==> src/rtl/capture_frame_ctrl.sv <==
// Capture sequencer: packetizes a free-running sample stream into AXI-Stream frames of
// programmed length/count through a small show-ahead FIFO, counting overflow drops.
module capture_frame_ctrl #(
  parameter int unsigned DATA_W     = 32,
  parameter int unsigned LEN_W      = 16,
  parameter int unsigned FIFO_DEPTH = 16
) (
  input  logic                  clk,
  input  logic                  rst,
  input  logic                  cfg_start,
  input  logic                  cfg_stop,
  input  logic [LEN_W-1:0]      cfg_frame_len,
  input  logic [15:0]           cfg_frame_cnt,
  input  logic [DATA_W-1:0]     in_data,
  input  logic                  in_valid,
  output logic [DATA_W-1:0]     m_tdata,
  output logic [DATA_W/8-1:0]   m_tkeep,
  output logic                  m_tlast,
  output logic                  m_tvalid,
  input  logic                  m_tready,
  output logic                  busy,
  output logic                  done,
  output logic [15:0]           frames_done,
  output logic [15:0]           ovf_cnt
);

  localparam int unsigned AW = $clog2(FIFO_DEPTH);

  typedef enum logic [1:0] {StIdle, StRun, StDrain, StDone} state_e;

  state_e            state_q, state_d;
  logic [LEN_W-1:0]  len_q, len_d;
  logic [15:0]       cnt_q, cnt_d;
  logic [LEN_W-1:0]  beat_q, beat_d;
  logic [15:0]       frames_q, frames_d;
  logic [15:0]       ovf_q, ovf_d;
  logic              stop_pend_q, stop_pend_d;
  logic [AW:0]       wptr_q, rptr_q;
  logic [AW:0]       fifo_count;
  logic              fifo_full, fifo_empty;
  logic              push, pop, drop;
  logic              stop_eff, last_beat, cnt_reached;
  logic [DATA_W:0]   mem [FIFO_DEPTH];
  logic [DATA_W:0]   head;

  // FIFO bookkeeping: pointers carry one extra wrap bit so full/empty are unambiguous
  assign fifo_count = wptr_q - rptr_q;
  assign fifo_full  = (fifo_count == (AW + 1)'(FIFO_DEPTH));
  assign fifo_empty = (wptr_q == rptr_q);
  assign head       = mem[rptr_q[AW-1:0]];

  assign m_tvalid = ~fifo_empty;
  assign m_tdata  = m_tvalid ? head[DATA_W-1:0] : '0;
  assign m_tlast  = m_tvalid & head[DATA_W];
  assign m_tkeep  = '1;
  assign pop      = m_tvalid & m_tready;

  assign busy        = (state_q == StRun) || (state_q == StDrain);
  assign done        = (state_q == StDone);
  assign frames_done = frames_q;
  assign ovf_cnt     = ovf_q;

  assign stop_eff    = cfg_stop | stop_pend_q;
  assign last_beat   = (beat_q == len_q - LEN_W'(1));
  assign cnt_reached = (cnt_q != 16'd0) && (({1'b0, frames_q} + 17'd1) == {1'b0, cnt_q});

  always_comb begin
    state_d     = state_q;
    len_d       = len_q;
    cnt_d       = cnt_q;
    beat_d      = beat_q;
    frames_d    = frames_q;
    ovf_d       = ovf_q;
    stop_pend_d = stop_pend_q;
    push        = 1'b0;
    drop        = 1'b0;

    unique case (state_q)
      StIdle: begin
        if (cfg_start && (cfg_frame_len != '0)) begin
          len_d       = cfg_frame_len;
          cnt_d       = cfg_frame_cnt;
          beat_d      = '0;
          frames_d    = 16'd0;
          ovf_d       = 16'd0;
          stop_pend_d = 1'b0;
          state_d     = StRun;
        end
      end
      StRun: begin
        if (stop_eff && (beat_q == '0)) begin
          // At a frame boundary a stop wins over any sample, so no new frame is begun.
          stop_pend_d = 1'b0;
          state_d     = StDrain;
        end else begin
          if (cfg_stop) stop_pend_d = 1'b1;
          if (in_valid) begin
            if (!fifo_full || pop) push = 1'b1;
            else                   drop = 1'b1;
          end
          if (push) begin
            if (last_beat) begin
              beat_d = '0;
              if (frames_q != 16'hFFFF) frames_d = frames_q + 16'd1;
              if (stop_eff || cnt_reached) begin
                stop_pend_d = 1'b0;
                state_d     = StDrain;
              end
            end else begin
              beat_d = beat_q + LEN_W'(1);
            end
          end
          if (drop && (ovf_q != 16'hFFFF)) ovf_d = ovf_q + 16'd1;
        end
      end
      StDrain: begin
        if (fifo_empty) state_d = StDone;
      end
      StDone: begin
        state_d = StIdle;
      end
      default: state_d = StIdle;
    endcase
  end

  always_ff @(posedge clk or posedge rst) begin
    if (rst) begin
      state_q     <= StIdle;
      len_q       <= '0;
      cnt_q       <= 16'd0;
      beat_q      <= '0;
      frames_q    <= 16'd0;
      ovf_q       <= 16'd0;
      stop_pend_q <= 1'b0;
      wptr_q      <= '0;
      rptr_q      <= '0;
    end else begin
      state_q     <= state_d;
      len_q       <= len_d;
      cnt_q       <= cnt_d;
      beat_q      <= beat_d;
      frames_q    <= frames_d;
      ovf_q       <= ovf_d;
      stop_pend_q <= stop_pend_d;
      if (push) wptr_q <= wptr_q + (AW + 1)'(1);
      if (pop)  rptr_q <= rptr_q + (AW + 1)'(1);
    end
  end

  // Storage needs no reset: outputs are masked while the FIFO is empty.
  always_ff @(posedge clk) begin
    if (push) mem[wptr_q[AW-1:0]] <= {last_beat, in_data};
  end

endmodule

==> config.mk <==
export PLATFORM = ihp-sg13g2
export DESIGN_NAME = capture_frame_ctrl
export DESIGN_NICKNAME = d
export VERILOG_FILES = /design/src/rtl/capture_frame_ctrl.sv
export SDC_FILE = /design/constraint.sdc
export NUM_CORES = 1
export LEC_CHECK = 0
export BUFFER_PORTS_ARGS = -buffer_cell sg13g2_buf_2
export CAP_MARGIN = 20
export CORE_MARGIN = 17
export CORE_UTILIZATION = 25
export CTS_CLUSTER_SIZE = 6
export DETAILED_ROUTE_END_ITERATION = 10
export SLEW_MARGIN = 5
export SYNTH_ARGS = -nofsm -noshare
export SYNTH_HDL_FRONTEND = slang
export SYNTH_SLANG_ARGS = --single-unit
export TNS_END_PERCENT = 10
==> constraint.sdc <==
create_clock -name clk -period 2.8 [get_ports clk]
set_input_delay 0.56 -clock clk [delete_from_list [all_inputs] [get_ports clk]]
set_output_delay 0.56 -clock clk [all_outputs]
set_load 0.02 [all_outputs]
==> metrics.txt, run 1 <==
number of nets with antenna violations after detailed routing 0; initial DRC count 771; Reg2Reg Depth 9; mean routed wirelength per cell 35.2 um; Well Taps 0; total grt overflow 0; H-Tree Level Count 4; number of endpoints failing setup at the final stage 0; Leak 9920 nW; Max Fanout on Critical Path 8; status complete, but fails checks; I/O pin count 142; critical path startpoint category flop; estimated wirelength of the detail-placed design 79600 um; Fmax 0.393 GHz; overall via count from detail_route 17.9k; Arrival @ worst endpoint 1.98 ns; Hold Path Stages 2; post-synthesis share of cell area spent on and, or, nand and nor gates 0.0616; Total Routed Length 105000 um; Slew @ Worst Pin 0.440 ns; layout-stage area growth over the synthesis result 19.8%; wire length of the first global-routing pass 155000 um; CTS tree built; Seq/Total Area, Yosys 0.557; clk buf depth 3; post-layout instance count excluding filler cells 2979; total clock sinks 621; post-CTS clock slew at the launch and capture registers of the worst setup and hold paths 0.02 ns; CP required 2.24 ns; most frequent standard cell in the layout excluding fill and tap cells sg13g2_dfrbpq_1; Starting Density 0.252; area of the core 217000 um^2; share of the synthesized area in the top cell type 0.557; shortest clock period the worst path allows after layout 2.54 ns; # Max-Cap Violations 0; Worst VDD drop 0.00724 V; max-slew violation count 0; HP Class reg -> reg; Netlist cell types 37; Antenna diodes 0; Die Outline Area 252000 um^2; synthesized area 54600 um^2; most instantiated flip-flop cell in the synthesis netlist sg13g2_dfrbpq_1; critical path class reg -> out; pwr/cell area 526 nW/um^2; via count of the first global-routing pass 19.8k; cell taking the most area after synthesis sg13g2_dfrbpq_1; top cells by area, synth sg13g2_dfrbpq_1, sg13g2_mux2_1, sg13g2_mux4_1; number of warnings printed during yosys synthesis 1; post-synthesis compound-gate area fraction 0.0191; overall die height 502 um; DP Cell Count 2849; worst max-slew margin expressed relative to the limit 0.824; clock latency reported for the late side of the worst-skew pair 0.36 ns; synthesized area divided by synthesized cell count 25.1 um^2; commonest non-fill, non-tap cells in the layout sg13g2_dfrbpq_1, sg13g2_mux2_1, sg13g2_tiehi; Placement Cell Area 59600 um^2; final hold slack 0.282 ns; number of DRC violations after detailed routing 0; Total Negative Setup Slacks 0 ns; number of register bits inferred by synthesis 621; horizontal die dimension 502 um; initial antenna violation count 0; main combinational cell family by area after synthesis multiplexers; endpoints failing hold 0; maximum number of pins on one net before global-route repair 17; crit path capture type output port; # fillers 13.8k; aggregate global-route resource usage 0.0533; number of max-fanout violations in the final report 1; setup fix buffers added after clock tree synthesis 0; Initial DRT Pass Iterations 4; nets@finish 3042; final design instance area without fill 65500 um^2; violated checks fanout limit; PortBufs 137; Root Buffer Master sg13g2_buf_16; layout cell share with drive strength beyond 1 0.114; clock skew 0.0220 ns; clock buffer count from CTS 121; cell count after synthesis 2181; site row count 123; gp weighted congestion 0.451; share of the synthesized netlist area taken by xor and xnor gates 0.0167; proportion of synthesized area in mux cells 0.298; final period utilization 0.908; Vias per Instance 6.01; unrepaired setup endpoints after global routing false
## cell usage after synthesis, types with 7 or more instances
cell	number
sg13g2_nand2_1	70
sg13g2_xor2_1	21
sg13g2_mux4_1	165
sg13g2_nand2b_1	19
sg13g2_xnor2_1	42
sg13g2_mux2_1	550
sg13g2_a21oi_1	19
sg13g2_a22oi_1	15
sg13g2_nor4_1	29
sg13g2_nor3_1	25
sg13g2_nand4_1	21
sg13g2_nor2_1	55
sg13g2_nand3_1	33
sg13g2_inv_1	27
sg13g2_buf_1	175
sg13g2_o21ai_1	59
sg13g2_and4_1	7
sg13g2_buf_4	30
sg13g2_buf_2	72
sg13g2_dfrbpq_1	621
sg13g2_nor2b_1	51
sg13g2_and2_1	16
sg13g2_a21o_1	7
sg13g2_nand3b_1	8
## path summary, 6_finish.rpt
path | to | slack [ns] | startpoint
max | m_tdata[28] | 0.26 | rptr_q[1]
min in group asynchronous | frames_done[15] | 0.75 | rst
max reg2reg | frames_done[12] | 0.54 | len_q[2]
max in group asynchronous | cnt_q[6] | 1.48 | rst
min | mem[6][32] | 0.28 | mem[6][32]
min reg2reg | mem[6][32] | 0.28 | mem[6][32]
## state kept, by name, indices dropped and copies added, names as in the netlist
signal,cells
mem,528
len_q,16
rptr_q,5
frames_done,16
ovf_cnt,16
state_q,2
cnt_q,16
wptr_q,5
beat_q,16
stop_pend_q,1
## report_power, final
part / internal [mW] / total (mW) / switching [mW]
clock: 6.69 / 9.70 / 3.00
sequential: 15.6 / 16.7 / 1.07
combinational: 4.93 / 8.09 / 3.15
## routing by layer
| layer | routed length, um | up-vias | GRT usage |
|---|---|---|---|
| Metal1 | - | 9557 | - |
| Metal2 | 56100 | 8242 | 0.124 |
| Metal3 | 48100 | 110 | 0.0914 |
| Metal4 | 663 | 2 | 0.0000164 |
| Metal5 | 43 | - | 0 |
## layout make-up
cell class | instances | area [um^2] | share of cell area
Sequential cell | 621 | 30400 | 0.465
Clock buffer | 130 | 5880 | 0.0897
Multi-Input combinational cell | 1250 | 21600 | 0.330
Inverter | 27 | 147 | 0.00224
Timing Repair Buffer | 419 | 3590 | 0.0547
Tie cell | 532 | 3860 | 0.0590
## timing repair
| action | CTS | global route |
|---|---|---|
| hold buffers | 0 | 0 |
| resized for setup | 0 | 1 |
| endpoints found under the setup margin | 0 | 7 |
## per-stage QoR
stage / utilization / setup WS (ns) / power (mW)
2_1_floorplan: - / 0.427 / 22.9
3_3_place_gp: 0.275 / 0.348 / 24.9
4_1_cts: 0.302 / 0.0608 / 34.7
3_5_place_dp: 0.275 / 0.251 / 25.0
5_1_grt: 0.302 / 0.0124 / 35.8
6_report: 0.302 / 0.258 / 34.5
## logic make-up after synthesis
group	count (synthesis)
buf+inv	309
flops	621
xor+xnor	63
compound gates	106
simple gates	366
mux	715
other cells	1
## critical path, stage by stage (launching register included)
cell and delay [ns]:
sg13g2_dfrbpq_1 0.29, sg13g2_buf_2 0.22, sg13g2_buf_1 0.17, sg13g2_buf_1 0.29, sg13g2_mux4_1 0.21, sg13g2_mux4_1 0.24
sg13g2_nor2b_1 0.10, sg13g2_buf_2 0.12
(Power assumes the default switching activity.)
==> run 2, diff against run 1 <==
--- a/config.mk
+++ b/config.mk
@@ -11,6 +11,7 @@
 export CORE_UTILIZATION = 25
 export CTS_CLUSTER_SIZE = 6
 export DETAILED_ROUTE_END_ITERATION = 10
+export REMOVE_ABC_BUFFERS = 1
 export SLEW_MARGIN = 5
 export SYNTH_ARGS = -nofsm -noshare
 export SYNTH_HDL_FRONTEND = slang
==> run 2 against run 1 <==
Effect of this change:
- the run still ends with fanout limit unresolved
- clock power is essentially flat
- non-clock buffer count up 1
- global-route usage is essentially flat
- cell area is essentially flat
- clock skew down 0.0033 ns
- critical path type unchanged
- largest cell class unchanged
==> metrics.txt, run 2 (same netlist as run 1, synthesis figures left out) <==
max-slew violation count 0 (unchanged); most frequent standard cell in the layout excluding fill and tap cells sg13g2_dfrbpq_1; nets@finish 3043 (+0.033%); Arrival @ worst endpoint 2.03 ns (+0.05 ns); mean routed wirelength per cell 35.1 um (-0.34%); Slew @ Worst Pin 0.533 ns (+0.0924 ns); # Max-Cap Violations 0 (unchanged); number of nets with antenna violations after detailed routing 0 (unchanged); endpoints failing hold 0 (unchanged); pwr/cell area 526 nW/um^2 (about the same); clock share of power 0.282 (about the same); estimated wirelength of the detail-placed design 78100 um (-1.9%); critical path class reg -> out; Gate power share 0.234 (about the same); clock skew 0.0187 ns (-0.00332 ns); Antenna diodes 0 (unchanged); critical path startpoint category flop; final hold slack 0.286 ns (+0.00379 ns); final period utilization 0.924 (+0.0164); number of endpoints failing setup at the final stage 0 (unchanged); number of DRC violations after detailed routing 0 (unchanged); Max Fanout on Critical Path 8 (unchanged); critical path's slowest cell sg13g2_dfrbpq_1; Vias per Instance 6.01 (about the same); worst max-slew margin expressed relative to the limit 0.788 (-0.0368); clk buf depth 3 (unchanged); internal power contribution 27.2 mW (about the same); status complete, but fails checks; area of the multi-input gates 21600 um^2 (about the same); HP Class reg -> reg; number of flip-flops under the largest register name 528 (unchanged); area of the core 217000 um^2 (unchanged); violated checks fanout limit; Root Buffer Master sg13g2_buf_16; clock latency reported for the late side of the worst-skew pair 0.35 ns (about the same); register cell area after layout 30400 um^2 (about the same); switching part of the total power 0.209 (about the same); I/O pin count 142 (unchanged); first element of the critical path rptr_q[1]; Crit path buffers/inverters 5 (+1); Leak 9940 nW (+0.19%); overall die height 502 um (unchanged); Starting Density 0.252 (unchanged); aggregate global-route resource usage 0.0531 (-0.000147); Die Outline Area 252000 um^2 (unchanged); via count of the first global-routing pass 19.9k (+0.41%); CTS tree built; horizontal die dimension 502 um (unchanged); Fmax 0.386 GHz (-1.8%); most frequent cell on the critical path sg13g2_buf_2; commonest non-fill, non-tap cells in the layout sg13g2_dfrbpq_1, sg13g2_mux2_1, sg13g2_tiehi; Flop pwr share 0.484 (about the same); ordered list of cells on the worst path buf_2, buf_2, buf_2, buf_1, mux4_1, mux4_1, nor2b_1, buf_2; overall via count from detail_route 17.9k (+0.039%); initial antenna violation count 1 (+1); maximum number of pins on one net before global-route repair 17 (unchanged); worst reg2reg path startpoint state_q[0]; wire length of the first global-routing pass 155000 um (about the same); gp weighted congestion 0.457 (+1.4%); Well Taps 0 (unchanged); Total Routed Length 105000 um (-0.31%); post-CTS clock slew at the launch and capture registers of the worst setup and hold paths 0.02 ns (about the same); origin of the worst min-delay path mem[3][32]; Net Sw Power 7.22 mW (about the same); Initial DRT Pass Iterations 4 (unchanged); unrepaired setup endpoints after global routing false; Worst VDD drop 0.00756 V (+4.4%); # fillers 13.7k (-0.57%); setup fix buffers added after clock tree synthesis 0 (unchanged); CP required 2.24 ns (about the same); total grt overflow 0 (unchanged); initial DRC count 668 (-13%); site row count 123 (unchanged); dominant delay contributor by cell family on the critical path buffers and inverters; clock buffer count from CTS 121 (unchanged); total clock sinks 621 (unchanged); crit path capture type output port; Total Negative Setup Slacks 0 ns (unchanged); number of max-fanout violations in the final report 1 (unchanged); layout-stage area growth over the synthesis result 19.9% (about the same); H-Tree Level Count 4 (unchanged); layout cell share with drive strength beyond 1 0.119 (+0.00533); shortest clock period the worst path allows after layout 2.59 ns (+0.0458 ns); PortBufs 137 (unchanged); max incr delay on CP 0.29 ns (about the same)
[run 2: repair_timing]
item	in CTS	in global routing
endpoints found under the setup margin	1	21
pin swaps	0	0
hold buffers	0	0
gates resized for setup	1	12
[run 2: power groups by stage]
| stage | Sequential [mW] | Combinational, mW | Clock (mW) |
|---|---|---|---|
| 3_3_place_gp | 16.7 | 8.02 | 0 |
| 2_1_floorplan | 17.0 | 6.92 | 0 |
| 3_5_place_dp | 16.8 | 8.10 | 0 |
| 6_report | 16.7 | 8.05 | 9.73 |
| 5_1_grt | 16.9 | 8.65 | 10.1 |
| 4_1_cts | 16.7 | 8.15 | 9.78 |
[run 2: cell type report]
class	count	area share
multi-input cells	1250	0.330
clock buffers	130	0.0897
flip-flops and latches	621	0.464
inverters	27	0.00224
repair buffers	420	0.0552
tie cells	532	0.0589
[run 2: worst register-to-register path, delay by kind of cell, from the launching register on]
| family | cells | stage delay, ns |
|---|---|---|
| flip-flops | 1 | 0.23 |
| multiplexers | 1 | 0.20 |
| buffers and inverters | 3 | 0.67 |
| AND/OR/NAND/NOR | 4 | 0.86 |
| AO/OA/AOI/OAI | 2 | 0.32 |
[run 2: through the flow]
stage	power (mW)	instances	util	cell area, um^2	worst slack (ns)
finish	34.5	2980	0.302	65500	0.213
global route	35.7	2980	0.302	65500	0.00357
CTS	34.6	2980	0.302	65500	0.00271
detailed placement	24.9	2850	0.275	59600	0.239
global placement	24.8	2850	0.275	59600	0.242
floorplan	23.9	2430	-	56000	-4.55
[run 2: layer usage]
layer   wire [um]  global-route usage  vias up
Metal5          9                   0        -
Metal4        669           0.0000164        2
Metal3      50800              0.0952      147
Metal2      53200               0.119     8205
Metal1          -                   -     9564
[run 2: path summary, 6_finish.rpt]
path                                to  slack (ns)  depth (start not counted)
max                         m_tdata[3]        0.21                          8
min                         mem[3][32]        0.29                          2
max reg2reg                 mem[13][0]        0.40                         10
min reg2reg                 mem[3][32]        0.29                          2
max in group asynchronous    rptr_q[2]        1.61                          5
min in group asynchronous  ovf_cnt[11]        0.53                          2
==> run 3, diff against run 2 <==
--- a/config.mk
+++ b/config.mk
@@ -11,6 +11,7 @@
 export CORE_UTILIZATION = 25
 export CTS_CLUSTER_SIZE = 6
 export DETAILED_ROUTE_END_ITERATION = 10
+export PLACE_DENSITY = 0.46
 export REMOVE_ABC_BUFFERS = 1
 export SLEW_MARGIN = 5
 export SYNTH_ARGS = -nofsm -noshare
==> constraint.sdc (replaced) <==
create_clock -name clk -period 2.8 [get_ports clk]
set_input_delay 0.56 -clock clk [delete_from_list [all_inputs] [get_ports clk]]
set_output_delay 0.56 -clock clk [all_outputs]
set_load 0.1 [all_outputs]
==> run 3 against run 2 <==
Effect of this change:
- the run still ends with fanout limit unresolved
- worst hold slack got worse by 0.0050 ns
- sequential power about the same
- wire length increased by 6.7%
- final cell count increased by 0.13%
- count of clock-buffer cells in the layout did not move
- critical endpoint is now m_tdata[18]
- highest routed layer is now Metal4
==> metrics.txt, run 3 (same netlist as run 1, synthesis figures left out) <==
status complete, but fails checks; violated checks fanout limit; Slew @ Worst Pin 0.520 ns (-0.0126 ns); Leak 9870 nW (-0.70%); unrepaired setup endpoints after global routing false; setup fix buffers added after clock tree synthesis 0 (unchanged); layout-stage area growth over the synthesis result 22.6%; CP required 2.24 ns (about the same); shortest clock period the worst path allows after layout 2.50 ns (-0.0841 ns); via count of the first global-routing pass 19.8k (-0.75%); Worst VDD drop 0.0132 V (+75%); number of flip-flops under the largest register name 528 (unchanged); total clock sinks 621 (unchanged); wire length of the first global-routing pass 162000 um (+4.5%); maximum number of pins on one net before global-route repair 17 (unchanged); Initial DRT Pass Iterations 7 (+3); Well Taps 0 (unchanged); Arrival @ worst endpoint 1.94 ns (-0.09 ns); site row count 123 (unchanged); critical path class reg -> out; CTS tree built; mean routed wirelength per cell 37.4 um (+6.5%); number of max-fanout violations in the final report 1 (unchanged); Hold-fix buffers, CTS 0 (unchanged); Max Fanout on Critical Path 7 (-1); number of nets with antenna violations after detailed routing 0 (unchanged); area of the core 217000 um^2 (unchanged); DP Cell Count 2854 (+0.14%); Vias per Instance 5.95 (-1.1%); H-Tree Level Count 4 (unchanged); initial antenna violation count 0 (-1); # fillers 13.7k (+0.28%); switching part of the total power 0.233 (+0.0240); slack of the critical path 0.297 ns (+0.0841 ns); clock buffer count from CTS 121 (unchanged); Die Outline Area 252000 um^2 (unchanged); nets@finish 3047 (+0.13%); horizontal die dimension 502 um (unchanged); number of endpoints failing setup at the final stage 0 (unchanged); max-slew violation count 0 (unchanged); number of DRC violations after detailed routing 0 (unchanged); post-CTS clock slew at the launch and capture registers of the worst setup and hold paths 0.02 ns (about the same); critical path startpoint category flop; area of the multi-input gates 21600 um^2 (about the same); Total Routed Length 112000 um (+6.7%); Starting Density 0.252 (unchanged); clock skew 0.0168 ns (-0.00193 ns); Fmax 0.399 GHz (+3.4%); I/O pin count 142 (unchanged); post-layout instance count excluding filler cells 2984 (+0.13%); internal power contribution 28.3 mW (+4.1%); Net Sw Power 8.63 mW (+20%); initial DRC count 567 (-15%); aggregate global-route resource usage 0.0572 (+0.00408); Flop pwr share 0.451 (-0.033); overall die height 502 um (unchanged); PortBufs 137 (unchanged); layout cell share with drive strength beyond 1 0.128 (+0.00855); # Max-Cap Violations 0 (unchanged); clock latency reported for the late side of the worst-skew pair 0.36 ns (about the same); register cell area after layout 30400 um^2 (about the same); Antenna diodes 0 (unchanged); final hold slack 0.281 ns (-0.00499 ns); Setup Slack @ Placement 0.237 ns (-0.00202 ns); worst max-slew margin expressed relative to the limit 0.793 (+0.00501); HP Class reg -> reg; gp weighted congestion 0.454 (-0.72%); endpoints failing hold 0 (unchanged); final period utilization 0.894 (-0.0300); Root Buffer Master sg13g2_buf_16; clk buf depth 3 (unchanged); clock share of power 0.265 (-0.017); total grt overflow 0 (unchanged); total design power 37.0 mW (+7.3%); crit path capture type output port; most frequent standard cell in the layout excluding fill and tap cells sg13g2_dfrbpq_1; Gate power share 0.284 (+0.050); overall via count from detail_route 17.8k (-0.93%); commonest non-fill, non-tap cells in the layout sg13g2_dfrbpq_1, sg13g2_mux2_1, sg13g2_tiehi; estimated wirelength of the detail-placed design 82500 um (+5.7%); pwr/cell area 552 nW/um^2 (+5.0%)
==> run 3: cell count changes in the layout (fill, tap and decap cells not counted), moves of 2 or more <==
cell / before / now
sg13g2_dfrbpq_2: 0 / 2
sg13g2_buf_4: 20 / 26
sg13g2_buf_1: 207 / 186
sg13g2_buf_2: 188 / 163
sg13g2_buf_8: 6 / 16
sg13g2_buf_16: 129 / 163
sg13g2_dfrbpq_1: 621 / 619
==> run 3: critical path, stage by stage (launching register included) <==
cell and delay (ns):
sg13g2_dfrbpq_2 0.27, sg13g2_buf_1 0.24, sg13g2_buf_1 0.42, sg13g2_mux4_1 0.26, sg13g2_nor2b_1 0.23, sg13g2_buf_16 0.15
==> run 3: final timing paths <==
kind	from	to	slack, ns	cells past startpoint
max	rptr_q[2]	m_tdata[18]	0.30	5
min	mem[9][32]	mem[9][32]	0.28	2
max reg2reg	state_q[0]	mem[3][19]	0.58	8
min reg2reg	mem[9][32]	mem[9][32]	0.28	2
max in group asynchronous	rst	len_q[12]	1.54	5
min in group asynchronous	rst	ovf_cnt[15]	0.58	2
==> run 3: power groups by stage <==
stage	Sequential (mW)	Combinational, mW	Clock (mW)
global placement	16.8	10.6	0
floorplan	17.2	7.90	0
global route	16.9	11.2	10.3
finish	16.7	10.5	9.79
CTS	16.7	10.7	9.93
detailed placement	16.8	10.7	0
==> run 3: per-stage QoR <==
step           utilization  TNS [ns]  area [um^2]
6_report             0.309         0        67000
5_1_grt              0.309         0        67000
4_1_cts              0.309         0        67000
3_5_place_dp         0.281         0        61100
3_3_place_gp         0.281         0        61100
2_1_floorplan            -  -2105.67        56000
==> run 3: repair_timing <==
| item | CTS | global route |
|---|---|---|
| gates resized for setup | 5 | 4 |
| setup endpoints to repair | 19 | 30 |
| pin swaps | 0 | 1 |
==> run 3: routing by layer <==
metal | global-route usage | vias up | wire length (um)
Metal5 | 0 | - | 0
Metal4 | 0 | 0 | 684
Metal3 | 0.101 | 84 | 53500
Metal2 | 0.130 | 8086 | 57500
Metal1 | - | 9581 | -
==> run 3: layout make-up <==
cell class,instances,share of cell area
inverters,27,0.00219
repair buffers,424,0.0761
clock buffers,130,0.0877
multi-input cells,1250,0.322
tie cells,532,0.0576
flip-flops and latches,621,0.454
